<file path="config.mk">
export PLATFORM = ihp-sg13g2
export DESIGN_NAME = t02_keypad_scanner
export DESIGN_NICKNAME = d
export VERILOG_FILES = /design/src/rtl/t02_keypad_pkg.sv /design/src/rtl/t02_key_fifo.sv /design/src/rtl/t02_keypad_scanner.sv
export SDC_FILE = /design/constraint.sdc
export NUM_CORES = 1
export LEC_CHECK = 0
export BUFFER_PORTS_ARGS = -buffer_cell sg13g2_buf_2
export CAP_MARGIN = 40
export CORE_MARGIN = 24
export CORE_UTILIZATION = 37
export CTS_BUF_LIST = sg13g2_buf_4 sg13g2_buf_8
export DETAILED_ROUTE_END_ITERATION = 10
export PLACE_DENSITY_LB_ADDON = 0.15
export SETUP_SLACK_MARGIN = 0.05
export SLEW_MARGIN = 25
export SYNTH_ARGS = -nofsm -noshare
export SYNTH_HDL_FRONTEND = slang
export SYNTH_SLANG_ARGS = --single-unit
export TNS_END_PERCENT = 50
</file>
<file path="constraint.sdc">
create_clock -name clk -period 1.5 [get_ports clk]
set_input_delay 0.15 -clock clk [delete_from_list [all_inputs] [get_ports clk]]
set_output_delay 0.15 -clock clk [all_outputs]
set_load 0.02 [all_outputs]
</file>
<file path="src/rtl/t02_keypad_pkg.sv">
// Shared types and constants for the t02 keypad scanner and its key queue.
package t02_keypad_pkg;

  localparam int unsigned KP_ROWS = 4;
  localparam int unsigned KP_COLS = 4;

  typedef enum logic [1:0] {IDLE, SCAN, DEBOUNCE, PRESSED} t02_kp_state_t;

  typedef logic [3:0] t02_key_code_t;

  // Rows are active-low; the lowest-numbered low row wins when several are pressed.
  function automatic logic [1:0] lowest_low_row(input logic [KP_ROWS-1:0] rows);
    logic [1:0] idx;
    idx = '0;
    for (int unsigned i = 0; i < KP_ROWS; i++) begin
      if (!rows[KP_ROWS-1-i]) idx = 2'(KP_ROWS-1-i);
    end
    return idx;
  endfunction

endpackage

</file>
<file path="src/rtl/t02_key_fifo.sv">
// Key queue: circular FIFO of DEPTH entries when T02_KEYPAD_FIFO_EN is defined,
// otherwise a single holding register. Tracks a sticky overrun flag.
module t02_key_fifo
  import t02_keypad_pkg::*;
#(
  parameter int unsigned DEPTH = 4
) (
  input  logic          clk,
  input  logic          rst,
  input  logic          push,
  input  t02_key_code_t push_data,
  input  logic          pop,
  output t02_key_code_t head,
  output logic          empty,
  output logic          full,
  output logic          overrun
);

  logic pop_ok;
  logic push_ok;
  logic drop;

  // A pop frees a slot in the same cycle, so push is accepted even when full.
  assign pop_ok  = pop & ~empty;
  assign push_ok = push & (~full | pop_ok);
  assign drop    = push & full & ~pop_ok;

  always_ff @(posedge clk or posedge rst) begin
    if (rst) begin
      overrun <= 1'b0;
    end else if (drop) begin
      overrun <= 1'b1;
    end else if (pop_ok) begin
      overrun <= 1'b0;
    end
  end

`ifdef T02_KEYPAD_FIFO_EN
  localparam int unsigned AW = $clog2(DEPTH);

  logic [AW:0]   wr_ptr;
  logic [AW:0]   rd_ptr;
  t02_key_code_t mem [DEPTH];

  assign empty = (wr_ptr == rd_ptr);
  assign full  = (wr_ptr[AW] != rd_ptr[AW]) && (wr_ptr[AW-1:0] == rd_ptr[AW-1:0]);
  assign head  = mem[rd_ptr[AW-1:0]];

  always_ff @(posedge clk or posedge rst) begin
    if (rst) begin
      wr_ptr <= '0;
      rd_ptr <= '0;
      for (int unsigned i = 0; i < DEPTH; i++) mem[i] <= '0;
    end else begin
      if (push_ok) begin
        mem[wr_ptr[AW-1:0]] <= push_data;
        wr_ptr              <= wr_ptr + (AW+1)'(1);
      end
      if (pop_ok) rd_ptr <= rd_ptr + (AW+1)'(1);
    end
  end
`else
  t02_key_code_t head_q;
  logic          valid_q;

  assign empty = ~valid_q;
  assign full  = valid_q;
  assign head  = head_q;

  always_ff @(posedge clk or posedge rst) begin
    if (rst) begin
      head_q  <= '0;
      valid_q <= 1'b0;
    end else if (push_ok) begin
      head_q  <= push_data;
      valid_q <= 1'b1;
    end else if (pop_ok) begin
      valid_q <= 1'b0;
    end
  end
`endif

endmodule

</file>
<file path="src/rtl/t02_keypad_scanner.sv">
// 4x4 matrix keypad scanner with press/release debounce and a CPU key queue.
// Queue depth is FIFO_DEPTH when T02_KEYPAD_FIFO_EN is defined, else a single register.
module t02_keypad_scanner
  import t02_keypad_pkg::*;
#(
  parameter int unsigned SCAN_DIV     = 1000,
  parameter int unsigned DEBOUNCE_CNT = 4,
  parameter int unsigned FIFO_DEPTH   = 4
) (
  input  logic                 clk,
  input  logic                 rst,
  input  logic                 en,
  input  logic [KP_ROWS-1:0]   read_row,
  output logic [KP_COLS-1:0]   scan_col,
  output logic [3:0]           key_code,
  output logic                 key_valid,
  input  logic                 key_ack,
  output logic                 key_pressed,
  output logic                 overrun
);

  localparam int unsigned DIV_W = $clog2(SCAN_DIV);
  localparam int unsigned DBC_W = $clog2(DEBOUNCE_CNT + 1);
  localparam logic [DIV_W-1:0] DIV_LAST = DIV_W'(SCAN_DIV - 1);
  localparam logic [DBC_W-1:0] DBC_DONE = DBC_W'(DEBOUNCE_CNT);
  localparam logic [DBC_W-1:0] DBC_ONE  = DBC_W'(1);

  logic [KP_ROWS-1:0] row_meta;
  logic [KP_ROWS-1:0] rows;

  t02_kp_state_t      state_q, state_d;
  logic [1:0]         col_q, col_d;
  logic [1:0]         row_q, row_d;
  logic [DIV_W-1:0]   div_q, div_d;
  logic [DBC_W-1:0]   dbc_q, dbc_d;
  logic [DBC_W-1:0]   rel_q, rel_d;
  logic               tick;
  logic               push;
  t02_key_code_t      push_code;
  logic               q_empty;
  logic               q_full;

  // Rows idle high (pulled up), so the synchroniser resets to all ones.
  always_ff @(posedge clk or posedge rst) begin
    if (rst) begin
      row_meta <= '1;
      rows     <= '1;
    end else begin
      row_meta <= read_row;
      rows     <= row_meta;
    end
  end

  always_ff @(posedge clk or posedge rst) begin
    if (rst) begin
      state_q <= IDLE;
      col_q   <= '0;
      row_q   <= '0;
      div_q   <= '0;
      dbc_q   <= '0;
      rel_q   <= '0;
    end else begin
      state_q <= state_d;
      col_q   <= col_d;
      row_q   <= row_d;
      div_q   <= div_d;
      dbc_q   <= dbc_d;
      rel_q   <= rel_d;
    end
  end

  assign tick = (div_q == DIV_LAST);

  always_comb begin
    state_d = state_q;
    col_d   = col_q;
    row_d   = row_q;
    div_d   = div_q;
    dbc_d   = dbc_q;
    rel_d   = rel_q;
    push    = 1'b0;

    if (!en) begin
      state_d = IDLE;
      div_d   = '0;
      dbc_d   = '0;
      rel_d   = '0;
    end else begin
      if (state_q != IDLE) div_d = tick ? '0 : div_q + DIV_W'(1);

      unique case (state_q)
        IDLE: begin
          state_d = SCAN;
          col_d   = '0;
          div_d   = '0;
        end
        SCAN: begin
          if (tick) begin
            if (&rows) begin
              col_d = col_q + 2'd1;
            end else begin
              row_d = lowest_low_row(rows);
              // With a single-tick debounce the first sighting is already stable.
              if (DBC_ONE == DBC_DONE) begin
                push    = 1'b1;
                dbc_d   = '0;
                state_d = PRESSED;
              end else begin
                dbc_d   = DBC_ONE;
                state_d = DEBOUNCE;
              end
            end
          end
        end
        DEBOUNCE: begin
          if (tick) begin
            if (!rows[row_q]) begin
              if ((dbc_q + DBC_ONE) == DBC_DONE) begin
                push    = 1'b1;
                dbc_d   = '0;
                state_d = PRESSED;
              end else begin
                dbc_d = dbc_q + DBC_ONE;
              end
            end else begin
              dbc_d   = '0;
              state_d = SCAN;
            end
          end
        end
        PRESSED: begin
          if (tick) begin
            if (rows[row_q]) begin
              if ((rel_q + DBC_ONE) == DBC_DONE) begin
                rel_d   = '0;
                col_d   = col_q + 2'd1;
                state_d = SCAN;
              end else begin
                rel_d = rel_q + DBC_ONE;
              end
            end else begin
              rel_d = '0;
            end
          end
        end
        default: state_d = IDLE;
      endcase
    end
  end

  assign push_code   = {row_d, col_q};
  assign scan_col    = (state_q == IDLE) ? 4'hF : ~(4'b0001 << col_q);
  assign key_pressed = (state_q == PRESSED);
  assign key_valid   = ~q_empty;

  t02_key_fifo #(
    .DEPTH (FIFO_DEPTH)
  ) u_fifo (
    .clk       (clk),
    .rst       (rst),
    .push      (push),
    .push_data (push_code),
    .pop       (key_ack),
    .head      (key_code),
    .empty     (q_empty),
    .full      (q_full),
    .overrun   (overrun)
  );

endmodule

</file>
==> results of run 1 <==
==> worst max-delay path, cell delays in order (launching register included) <==
cell,delay [ns]
dfrbpq_1,0.22
nand3_1,0.15
nor4_2,0.26
and4_2,0.27
nor2_1,0.04
nor3_1,0.13
mux2_1,0.13
==> cell type report <==
class,instances,area [sq um],share of cell area (%)
flip-flops and latches,36,1760,51.3
clock buffers,9,131,3.80
repair buffers,30,252,7.34
inverters,14,81.6,2.38
multi-input cells,116,1180,34.5
clock inverters,4,21.8,0.634
==> power groups by stage <==
stage	clock [W]	sequential, W	combinational [W]
after CTS	0.000471	0.00134	0.000100
after global placement	0	0.00136	0.0000959
after detailed placement	0	0.00136	0.0000998
after floorplan	0	0.00135	0.0000630
final	0.000454	0.00134	0.0000979
after global routing	0.000511	0.00135	0.000110
==> Yosys cell counts <==
master	n	share of area [%]
and4_1	2	0.95
xnor2_1	4	1.9
or2_1	5	1.5
dfrbpq_1	36	58
nor4_2	2	1.4
buf_1	1	0.24
nand4_1	3	1.1
nor4_1	1	0.36
a22oi_1	4	1.4
nand3b_1	2	0.83
nand2b_1	4	1.2
inv_4	1	0.36
xor2_1	4	1.9
nor2b_1	6	1.8
a21oi_1	6	1.8
and2_1	3	0.89
nand3_1	7	2.1
nor3_1	3	0.89
buf_8	1	0.77
mux2_1	5	3.0
nand2_1	16	3.8
and3_1	2	0.83
nand2_2	1	0.36
nor2_1	20	4.7
mux4_1	1	1.2
o21ai_1	13	3.9
a221oi_1	2	0.95
inv_1	13	2.3
==> flip-flops by register name, indices dropped and copies added, names as in the netlist, 2 cells and up <==
signal       count
div_q           10
row_meta         4
rows             4
u_fifo.head      4
dbc_q            3
rel_q            3
col_q            2
row_q            2
state_q          2
==> layer usage <==
layer	wire length, microns	vias to the layer above
Metal3	2200	28
Metal1	-	682
Metal2	2540	560
Metal5	5	-
Metal4	183	2
==> per-stage QoR <==
stage | instances | cell area (sq um) | hold WS, ns | worst slack [ns] | total power, W
final | 209 | 3430 | 0.0266 | 0.180 | 0.00189
after global routing | 209 | 3430 | 0.00398 | 0.0518 | 0.00197
after CTS | 207 | 3420 | 0.0171 | 0.120 | 0.00191
after detailed placement | 194 | 3260 | 0.184 | 0.143 | 0.00146
after global placement | 194 | 3260 | 0.185 | 0.212 | 0.00145
after floorplan | 168 | 3060 | 0.184 | 0.279 | 0.00141
==> repair_timing <==
action / CTS / global route
setup buffers: 0 / 2
resized for setup: 0 / 2
endpoints found under the setup margin: 0 / 8
==> how the worst max path moves through the flow <==
stage,end
4_1_cts,u_fifo.head[3]
6_report,u_fifo.head[2]
3_5_place_dp,u_fifo.head[1]
3_3_place_gp,u_fifo.head[3]
2_1_floorplan,col_q[1]
5_1_grt,u_fifo.head[2]
==> cell families (layout without fill, tap and decap cells) <==
group / count (synthesis) / after routing / share of synthesized area (%)
AND/OR/NAND/NOR: 77 / 77 / 22.7
XOR/XNOR: 8 / 8 / 3.80
AO/OA/AOI/OAI: 25 / 25 / 8.00
flip-flops: 36 / 36 / 57.7
multiplexers: 6 / 6 / 4.21
buffers and inverters: 16 / 57 / 3.68
==> qor.yml, run 1 <==
power:
  ir_drop_uv: 5770
  power.density_nw_per_um2: 551
  switchingPower_w: 0.000307
  pwr-share-seq_pct: 70.9
  leakage_nw: 291
  swShare_pct: 16.2
  combPwrFrac_pct: 5.2
  pwr-share-clk_pct: 23.9
  p_int_w: 0.00159
final_layout:
  drive_gt1_share_pct: 15.8
  layout_commonest_cell: "dfrbpq_1"
  finalNetCount: 215
  diodes: 0
  utilization_pct: 43.5
  final_cell_mix: "dfrbpq_1, nor2_1, buf_2, inv_1, nand2_1"
  nFillCells: 483
  syn_to_final_growth_pct: 12.3
route:
  antenna_left: 0
  dr.pass1.iters: 4
  wl_microns: 4930
  via_count: 1272
  first_iter_violations: 59
  drc_errors: 0
  avgRoutedWirePerCell_microns: 23.6
  via_per_inst: 6.09
place:
  place_congestion: 0.501
  dp_hpwl_microns: 3750
  io_buffer_count: 18
sta:
  maxSlewViolCount: 0
  worst_pin_slew_ns: 0.247
  hold_viol: 0
  slew_headroom_pct: 90.2
  finalCriticalPeriod_ns: 1.32
  rsz0062_at_grt: "false"
  max_freq_mhz: 757
  fin_setup_tns_ns: 0
  fin_crit_sh_pct: 88.0
  fin_worst_skew_ns: 0.00477
  drv_fanout: 0
  setup-violations-final: 0
global_route:
  grt_pass1_vias: 1327
  grt_pass1_wl_microns: 7940
  grtUsagemetal4_pct: 0.214
  antenna_found_initial: 0
  metal3_usage_pct: 6.00
  track_usage_pct: 3.77
  top_usage_layer: "Metal2"
  grt_overflow: 0
  metal2_usage_pct: 9.24
  grt_max_degree: 9
clock_network:
  cts_sinks: 36
  cts.clk_slew.worst_paths_ns: 0.04
  cts_hold_buf: 0
  clockRootBuffer: "buf_4"
  clk_latency_ns: 0.23
  tritoncts: "built"
  numCtsBuffers: 9
  htreeDepth: 3
  cts_buffer_depth: 2
floorplan:
  start_util_pct: 38.8
  nWellTaps: 0
  core-area_sq_um: 7890
  placementRows: 23
  die_h_microns: 139
  fp.dieW_microns: 139
  pin_count: 19
  die_area_sq_um: 19300
synth:
  synth_area_sq_um: 3060
  synthDistinctLibCells: 28
  syn-num-nets: 176
  ys_warn_count: 1
  synth-seq-cells: 36
  yosysSeqAreaShare_pct: 57.7
  synth_cells: 168
  synth_area_per_cell_sq_um: 18.2
setup_path:
  r2r_start: "div_q[0]"
  crit_path_start_kind: "flop"
  cp.arrival_ns: 1.43
  critPathLaunch: "div_q[0]"
  worst_r2r_path_depth: 6
  rr_endpoint: "u_fifo.head[2]"
  cp-end-kind: "flop"
  cp.required_ns: 1.61
  r2r_setup_slack_ns: 0.18
  cp_max_fo: 5
  critical_path_class: "reg -> reg"
hold_path:
  min_to: "row_meta[0]"
  hp-start: "read_row[0]"
  hold_class: "in -> reg"
  hold_depth: 2
flow_run:
  cap_violations: 0
status:
  status: "complete, no violations"
Note: power is estimated with default switching activity, not from simulation.
==> inputs of run 2 (changes only) <==
--- a/config.mk
+++ b/config.mk
@@ -11,7 +11,6 @@
 export CORE_UTILIZATION = 37
 export CTS_BUF_LIST = sg13g2_buf_4 sg13g2_buf_8
 export DETAILED_ROUTE_END_ITERATION = 10
-export PLACE_DENSITY_LB_ADDON = 0.15
 export SETUP_SLACK_MARGIN = 0.05
 export SLEW_MARGIN = 25
 export SYNTH_ARGS = -nofsm -noshare
==> run 2 against run 1 <==
  * Die area unchanged
  * Clock power down 3%
  * Power down 0.73%
  * Cell count down 0.48%
  * Combinational power down 2.8%
  * Register-to-register slack about the same
==> qor.yml, run 2 (synthesized netlist as in run 1, its figures left out) <==
status:
  status: "complete, no violations"
place:
  dp_hpwl_microns: 3310  # -12%
  io_buffer_count: 18  # unchanged
  place_congestion: 0.467  # -6.8%
floorplan:
  core-area_sq_um: 7890  # unchanged
  die_h_microns: 139  # unchanged
  start_util_pct: 38.8  # unchanged
  pin_count: 19  # unchanged
  fp.dieW_microns: 139  # unchanged
  die_area_sq_um: 19300  # unchanged
  nWellTaps: 0  # unchanged
  placementRows: 23  # unchanged
global_route:
  grtUsagemetal4_pct: 0  # -0.21 points
  metal2_usage_pct: 8.07  # -1.2 points
  grt_pass1_wl_microns: 7130  # -10%
  grt_pass1_vias: 1255  # -5.4%
  grt_overflow: 0  # unchanged
  track_usage_pct: 3.38  # -0.39 points
  grt_max_degree: 9  # unchanged
  top_usage_layer: "Metal2"
  metal3_usage_pct: 5.70  # -0.31 points
  antenna_found_initial: 0  # unchanged
clock_network:
  numCtsBuffers: 9  # unchanged
  tritoncts: "built"
  cts_sinks: 36  # unchanged
  clockRootBuffer: "buf_4"
  cts_buffer_depth: 2  # unchanged
  cts.clk_slew.worst_paths_ns: 0.04  # about the same
  htreeDepth: 3  # unchanged
  clk_latency_ns: 0.22  # about the same
hold_path:
  hold_class: "in -> reg"
  hold_depth: 2  # unchanged
  min_to: "row_meta[2]"
  hp-start: "read_row[2]"
sta:
  setup-violations-final: 0  # unchanged
  finalCriticalPeriod_ns: 1.32  # -0.00474 ns
  fin_worst_skew_ns: 0.00439  # -0.000380 ns
  rsz0062_at_grt: "false"
  maxSlewViolCount: 0  # unchanged
  worst_pin_slew_ns: 0.279  # +0.0323 ns
  drv_fanout: 0  # unchanged
  slew_headroom_pct: 88.9  # -1.3 points
  fin_setup_tns_ns: 0  # unchanged
  fin_crit_sh_pct: 87.7  # -0.32 points
  holdWs_ns: 0.0356  # +0.00903 ns
  hold_viol: 0  # unchanged
  max_freq_mhz: 760  # +0.36%
final_layout:
  final_cell_mix: "dfrbpq_1, nor2_1, buf_2, inv_1, nand2_1"
  largest_reg_flops: 10  # unchanged
  nFillCells: 483  # unchanged
  syn_to_final_growth_pct: 12.0
  diodes: 0  # unchanged
  area.sequential_sq_um: 1760  # unchanged
  drive_gt1_share_pct: 15.9  # +0.076 points
  multi_input_area_sq_um: 1180  # unchanged
  largest_register: "div_q"
  finalNetCount: 214  # -0.47%
  layout_commonest_cell: "dfrbpq_1"
setup_path:
  cp.arrival_ns: 1.42  # about the same
  r2r_start: "div_q[0]"
  worst_r2r_path_depth: 6  # unchanged
  cp.required_ns: 1.61  # about the same
  critPathMaxStageDelay_ns: 0.26  # about the same
  cp-end-kind: "flop"
  critical_path_class: "reg -> reg"
  cp_max_fo: 5  # unchanged
  rr_endpoint: "u_fifo.head[3]"
  r2r_setup_slack_ns: 0.18  # about the same
  path_cells: "nand3_1 -> nor4_2 -> and4_2 -> o21ai_1 -> a22oi_1 -> mux2_1"
  crit_path_start_kind: "flop"
  slowest_stage: "and4_2"
power:
  power.density_nw_per_um2: 549  # -0.52%
  leakage_nw: 291  # about the same
  ir_drop_uv: 3650  # -37%
flow_run:
  cap_violations: 0  # unchanged
route:
  antenna_left: 0  # unchanged
  wl_microns: 4360  # -12%
  first_iter_violations: 45  # -24%
  dr.pass1.iters: 4  # unchanged
  via_per_inst: 5.88  # -3.5%
  drc_errors: 0  # unchanged
  avgRoutedWirePerCell_microns: 21.0  # -11%
  via_count: 1222  # -3.9%
-- run 2: how the worst max path moves through the flow --
stage,slack [ns],endpoint,start
2_1_floorplan,0.28,col_q[1],div_q[0]
3_3_place_gp,0.12,u_fifo.head[2],div_q[0]
3_5_place_dp,0.08,u_fifo.head[3],div_q[0]
4_1_cts,0.07,u_fifo.head[3],div_q[0]
5_1_grt,0.04,u_fifo.head[3],div_q[5]
6_report,0.18,u_fifo.head[3],div_q[0]
-- run 2: power by group --
part           internal, W  total [W]  switching, W
clock             0.000227   0.000442      0.000214
combinational    0.0000386  0.0000952     0.0000566
sequential         0.00132    0.00134     0.0000230
total              0.00159    0.00188      0.000293
-- run 2: what timing repair did --
| item | in CTS | in global routing |
|---|---|---|
| gates resized for setup | 0 | 1 |
| hold buffers | 0 | 0 |
| setup buffers | 0 | 2 |
| setup endpoints to repair | 0 | 8 |
-- run 2: metal layers --
| layer | routed length, microns | vias to the layer above |
|---|---|---|
| Metal1 | - | 684 |
| Metal2 | 2320 | 520 |
| Metal3 | 1940 | 18 |
| Metal4 | 92 | 0 |
| Metal5 | 0 | - |
-- run 2: final cells by class --
cell class              count  share of cell area, %
repair buffers             29                   7.15
multi-input cells         116                   34.6
inverters                  14                   2.38
flip-flops and latches     36                   51.5
clock inverters             4                  0.635
clock buffers               9                   3.81
-- run 2: through the flow --
stage / instance area, sq um / power, W / utilization, % / std cells / setup WS (ns)
after floorplan: 3060 / 0.00141 / - / 168 / 0.279
after global placement: 3260 / 0.00145 / 41.3 / 193 / 0.118
after detailed placement: 3260 / 0.00145 / 41.3 / 193 / 0.0808
after CTS: 3410 / 0.00189 / 43.2 / 206 / 0.0659
after global routing: 3430 / 0.00195 / 43.5 / 208 / 0.0409
final: 3430 / 0.00188 / 43.5 / 208 / 0.184
-- run 2: worst max-delay path: cells and delay by family (launching register included) --
| kind | cells | cell delay, ns |
|---|---|---|
| muxes | 1 | 0.13 |
| AOI/OAI and AO/OA | 2 | 0.22 |
| DFF | 1 | 0.22 |
| and+or+nand+nor | 3 | 0.62 |
==> inputs of run 3 (changes only) <==
--- a/config.mk
+++ b/config.mk
@@ -8,9 +8,10 @@
 export BUFFER_PORTS_ARGS = -buffer_cell sg13g2_buf_2
 export CAP_MARGIN = 40
 export CORE_MARGIN = 24
-export CORE_UTILIZATION = 37
+export CORE_UTILIZATION = 59
 export CTS_BUF_LIST = sg13g2_buf_4 sg13g2_buf_8
 export DETAILED_ROUTE_END_ITERATION = 10
+export PLACE_DENSITY = 0.83
 export SETUP_SLACK_MARGIN = 0.05
 export SLEW_MARGIN = 25
 export SYNTH_ARGS = -nofsm -noshare
==> run 3 against run 2 <==
  * Combinational power increased by 2.9%
  * First-iteration DRC count grew to 2.8 times the previous value
  * Design area shrank 0.21%
  * Global-route usage up 1.5 points
  * Flip-flop and latch count did not move
==> qor.yml, run 3 (synthesized netlist as in run 1, its figures left out) <==
sta:
  hold_viol: 0  # unchanged
  worst_pin_slew_ns: 0.277  # -0.00158 ns
  slew_headroom_pct: 88.9  # about the same
  rsz0062_at_grt: "false"
  max_freq_mhz: 739  # -2.8%
  setup-violations-final: 0  # unchanged
  maxSlewViolCount: 0  # unchanged
  fin_setup_tns_ns: 0  # unchanged
  fin_worst_skew_ns: 0.00490  # +0.000512 ns
  finalCriticalPeriod_ns: 1.35  # +0.0378 ns
  fin_crit_sh_pct: 90.2  # +2.5 points
  worst_slack_ns: 0.147  # -0.0378 ns
  drv_fanout: 0  # unchanged
clock_network:
  cts.repair.resized: 0  # unchanged
  cts_hold_buf: 0  # unchanged
  htreeDepth: 3  # unchanged
  clockRootBuffer: "buf_4"
  numCtsBuffers: 9  # unchanged
  tritoncts: "built"
  clk_latency_ns: 0.22  # about the same
  cts_setup_buffers: 0  # unchanged
  cts_buffer_depth: 2  # unchanged
  cts.clk_slew.worst_paths_ns: 0.04  # about the same
  cts_sinks: 36  # unchanged
power:
  ir_drop_uv: 2420  # -34%
  power.density_nw_per_um2: 552  # +0.60%
  fin_total_pwr_w: 0.00189  # +0.38%
  leakage_nw: 111  # -62%
route:
  via_count: 1272  # +4.1%
  avgRoutedWirePerCell_microns: 23.3  # +11%
  first_iter_violations: 127  # +180%
  drc_errors: 0  # unchanged
  dr.pass1.iters: 4  # unchanged
  via_per_inst: 6.14  # +4.6%
  wl_microns: 4830  # +11%
  antenna_left: 0  # unchanged
setup_path:
  critPathMaxStageDelay_ns: 0.26  # about the same
  cp_max_fo: 6  # +1
  cp.required_ns: 1.60  # about the same
  crit_buf_inv: 1  # +1
  r2r_setup_slack_ns: 0.15  # -0.04 ns
  path_delay_family: "simple AND/OR/NAND/NOR gates"
  crit_path_start_kind: "flop"
  cp-end-kind: "flop"
  path_cells: "mux4_1 -> inv_4 -> nor4_2 -> and3_1 -> nand2_2 -> mux2_1"
  cp.arrival_ns: 1.45  # +0.03 ns
  critical_path_class: "reg -> reg"
  slowest_stage: "mux4_1"
global_route:
  top_usage_layer: "Metal2"
  grt_pass1_vias: 1323  # +5.4%
  metal2_usage_pct: 12.7  # +4.6 points
  grt_pass1_wl_microns: 7710  # +8.2%
  metal3_usage_pct: 7.52  # +1.8 points
  antenna_found_initial: 0  # unchanged
  grtUsagemetal4_pct: 0  # unchanged
  grt_max_degree: 9  # unchanged
  grt_overflow: 0  # unchanged
  track_usage_pct: 4.90  # +1.5 points
final_layout:
  finalInstanceArea_sq_um: 3420  # -0.21%
  diodes: 0  # unchanged
  final_cell_mix: "dfrbpq_1, nor2_1, buf_2, inv_1, nand2_1"
  nFillCells: 222  # -54%
  largest_register: "div_q"
  drive_gt1_share_pct: 15.9  # +0.077 points
  finalNetCount: 213  # -0.47%
  largest_reg_flops: 10  # unchanged
  syn_to_final_growth_pct: 11.8
  layout_commonest_cell: "dfrbpq_1"
flow_run:
  cap_violations: 0  # unchanged
floorplan:
  nWellTaps: 0  # unchanged
  die_h_microns: 120  # -14%
  fp.dieW_microns: 120  # -14%
  start_util_pct: 62.4  # +24 points
  pin_count: 19  # unchanged
  placementRows: 18  # -22%
  die_area_sq_um: 14400  # -25%
  core-area_sq_um: 4900  # -38%
place:
  io_buffer_count: 18  # unchanged
  dp_hpwl_microns: 3760  # +14%
  dp_worst_setup_slack_ns: 0.130  # +0.0494 ns
  place_congestion: 0.527  # +13%
  place_area_sq_um: 3260  # unchanged
hold_path:
  hold_class: "in -> reg"
status:
  status: "complete, no violations"
## run 3: changes by cell type in the layout (fill, tap and decap cells not counted), sizes merged
cell  previous run  this run
buf             38        37
## run 3: through the flow
step / util, % / cells / hold slack, ns
6_report: 69.8 / 207 / 0.0344
2_1_floorplan: - / 168 / 0.184
3_5_place_dp: 66.5 / 193 / 0.185
5_1_grt: 69.8 / 207 / 0.0208
3_3_place_gp: 66.5 / 193 / 0.184
4_1_cts: 69.6 / 206 / 0.0282
## run 3: final cells by class
| class | count | area [sq um] | share of cell area [%] |
|---|---|---|---|
| sequential | 36 | 1760 | 51.6 |
| clock buffer | 9 | 131 | 3.82 |
| timing repair buffer | 28 | 240 | 7.00 |
| inverter | 14 | 81.6 | 2.39 |
| multi-input combinational | 116 | 1180 | 34.6 |
| clock inverter | 4 | 21.8 | 0.637 |
## run 3: worst reg2reg max path, stage delays in order, from the launching register on
cell,delay (ns)
dfrbpq_1,0.22
mux4_1,0.26
inv_4,0.06
nor4_2,0.18
and3_1,0.22
nand2_2,0.12
mux2_1,0.16
## run 3: path summary, 6_finish.rpt
| path | start | endpoint | cells after the start |
|---|---|---|---|
| worst max-delay path | rows[1] | u_fifo.head[1] | 6 |
| worst min-delay path | read_row[2] | row_meta[2] | 2 |
| worst max register to register | rows[1] | u_fifo.head[1] | 6 |
| worst min register to register | row_meta[3] | rows[3] | 0 |
| max in group asynchronous | rst | col_q[0] | 4 |
| min in group asynchronous | rst | row_meta[2] | 2 |
## run 3: where the power goes
group / total, W / switching (W) / internal, W
Sequential: 0.00134 / 0.0000230 / 0.00132
Clock: 0.000446 / 0.000219 / 0.000227
Combinational: 0.0000980 / 0.0000598 / 0.0000382
Total: 0.00189 / 0.000301 / 0.00159
## run 3: per-layer routing
layer | part of all wire, % | wire length (microns)
Metal2 | 54 | 2620
Metal3 | 43 | 2080
Metal4 | 2.7 | 131
Metal5 | 0 | 0
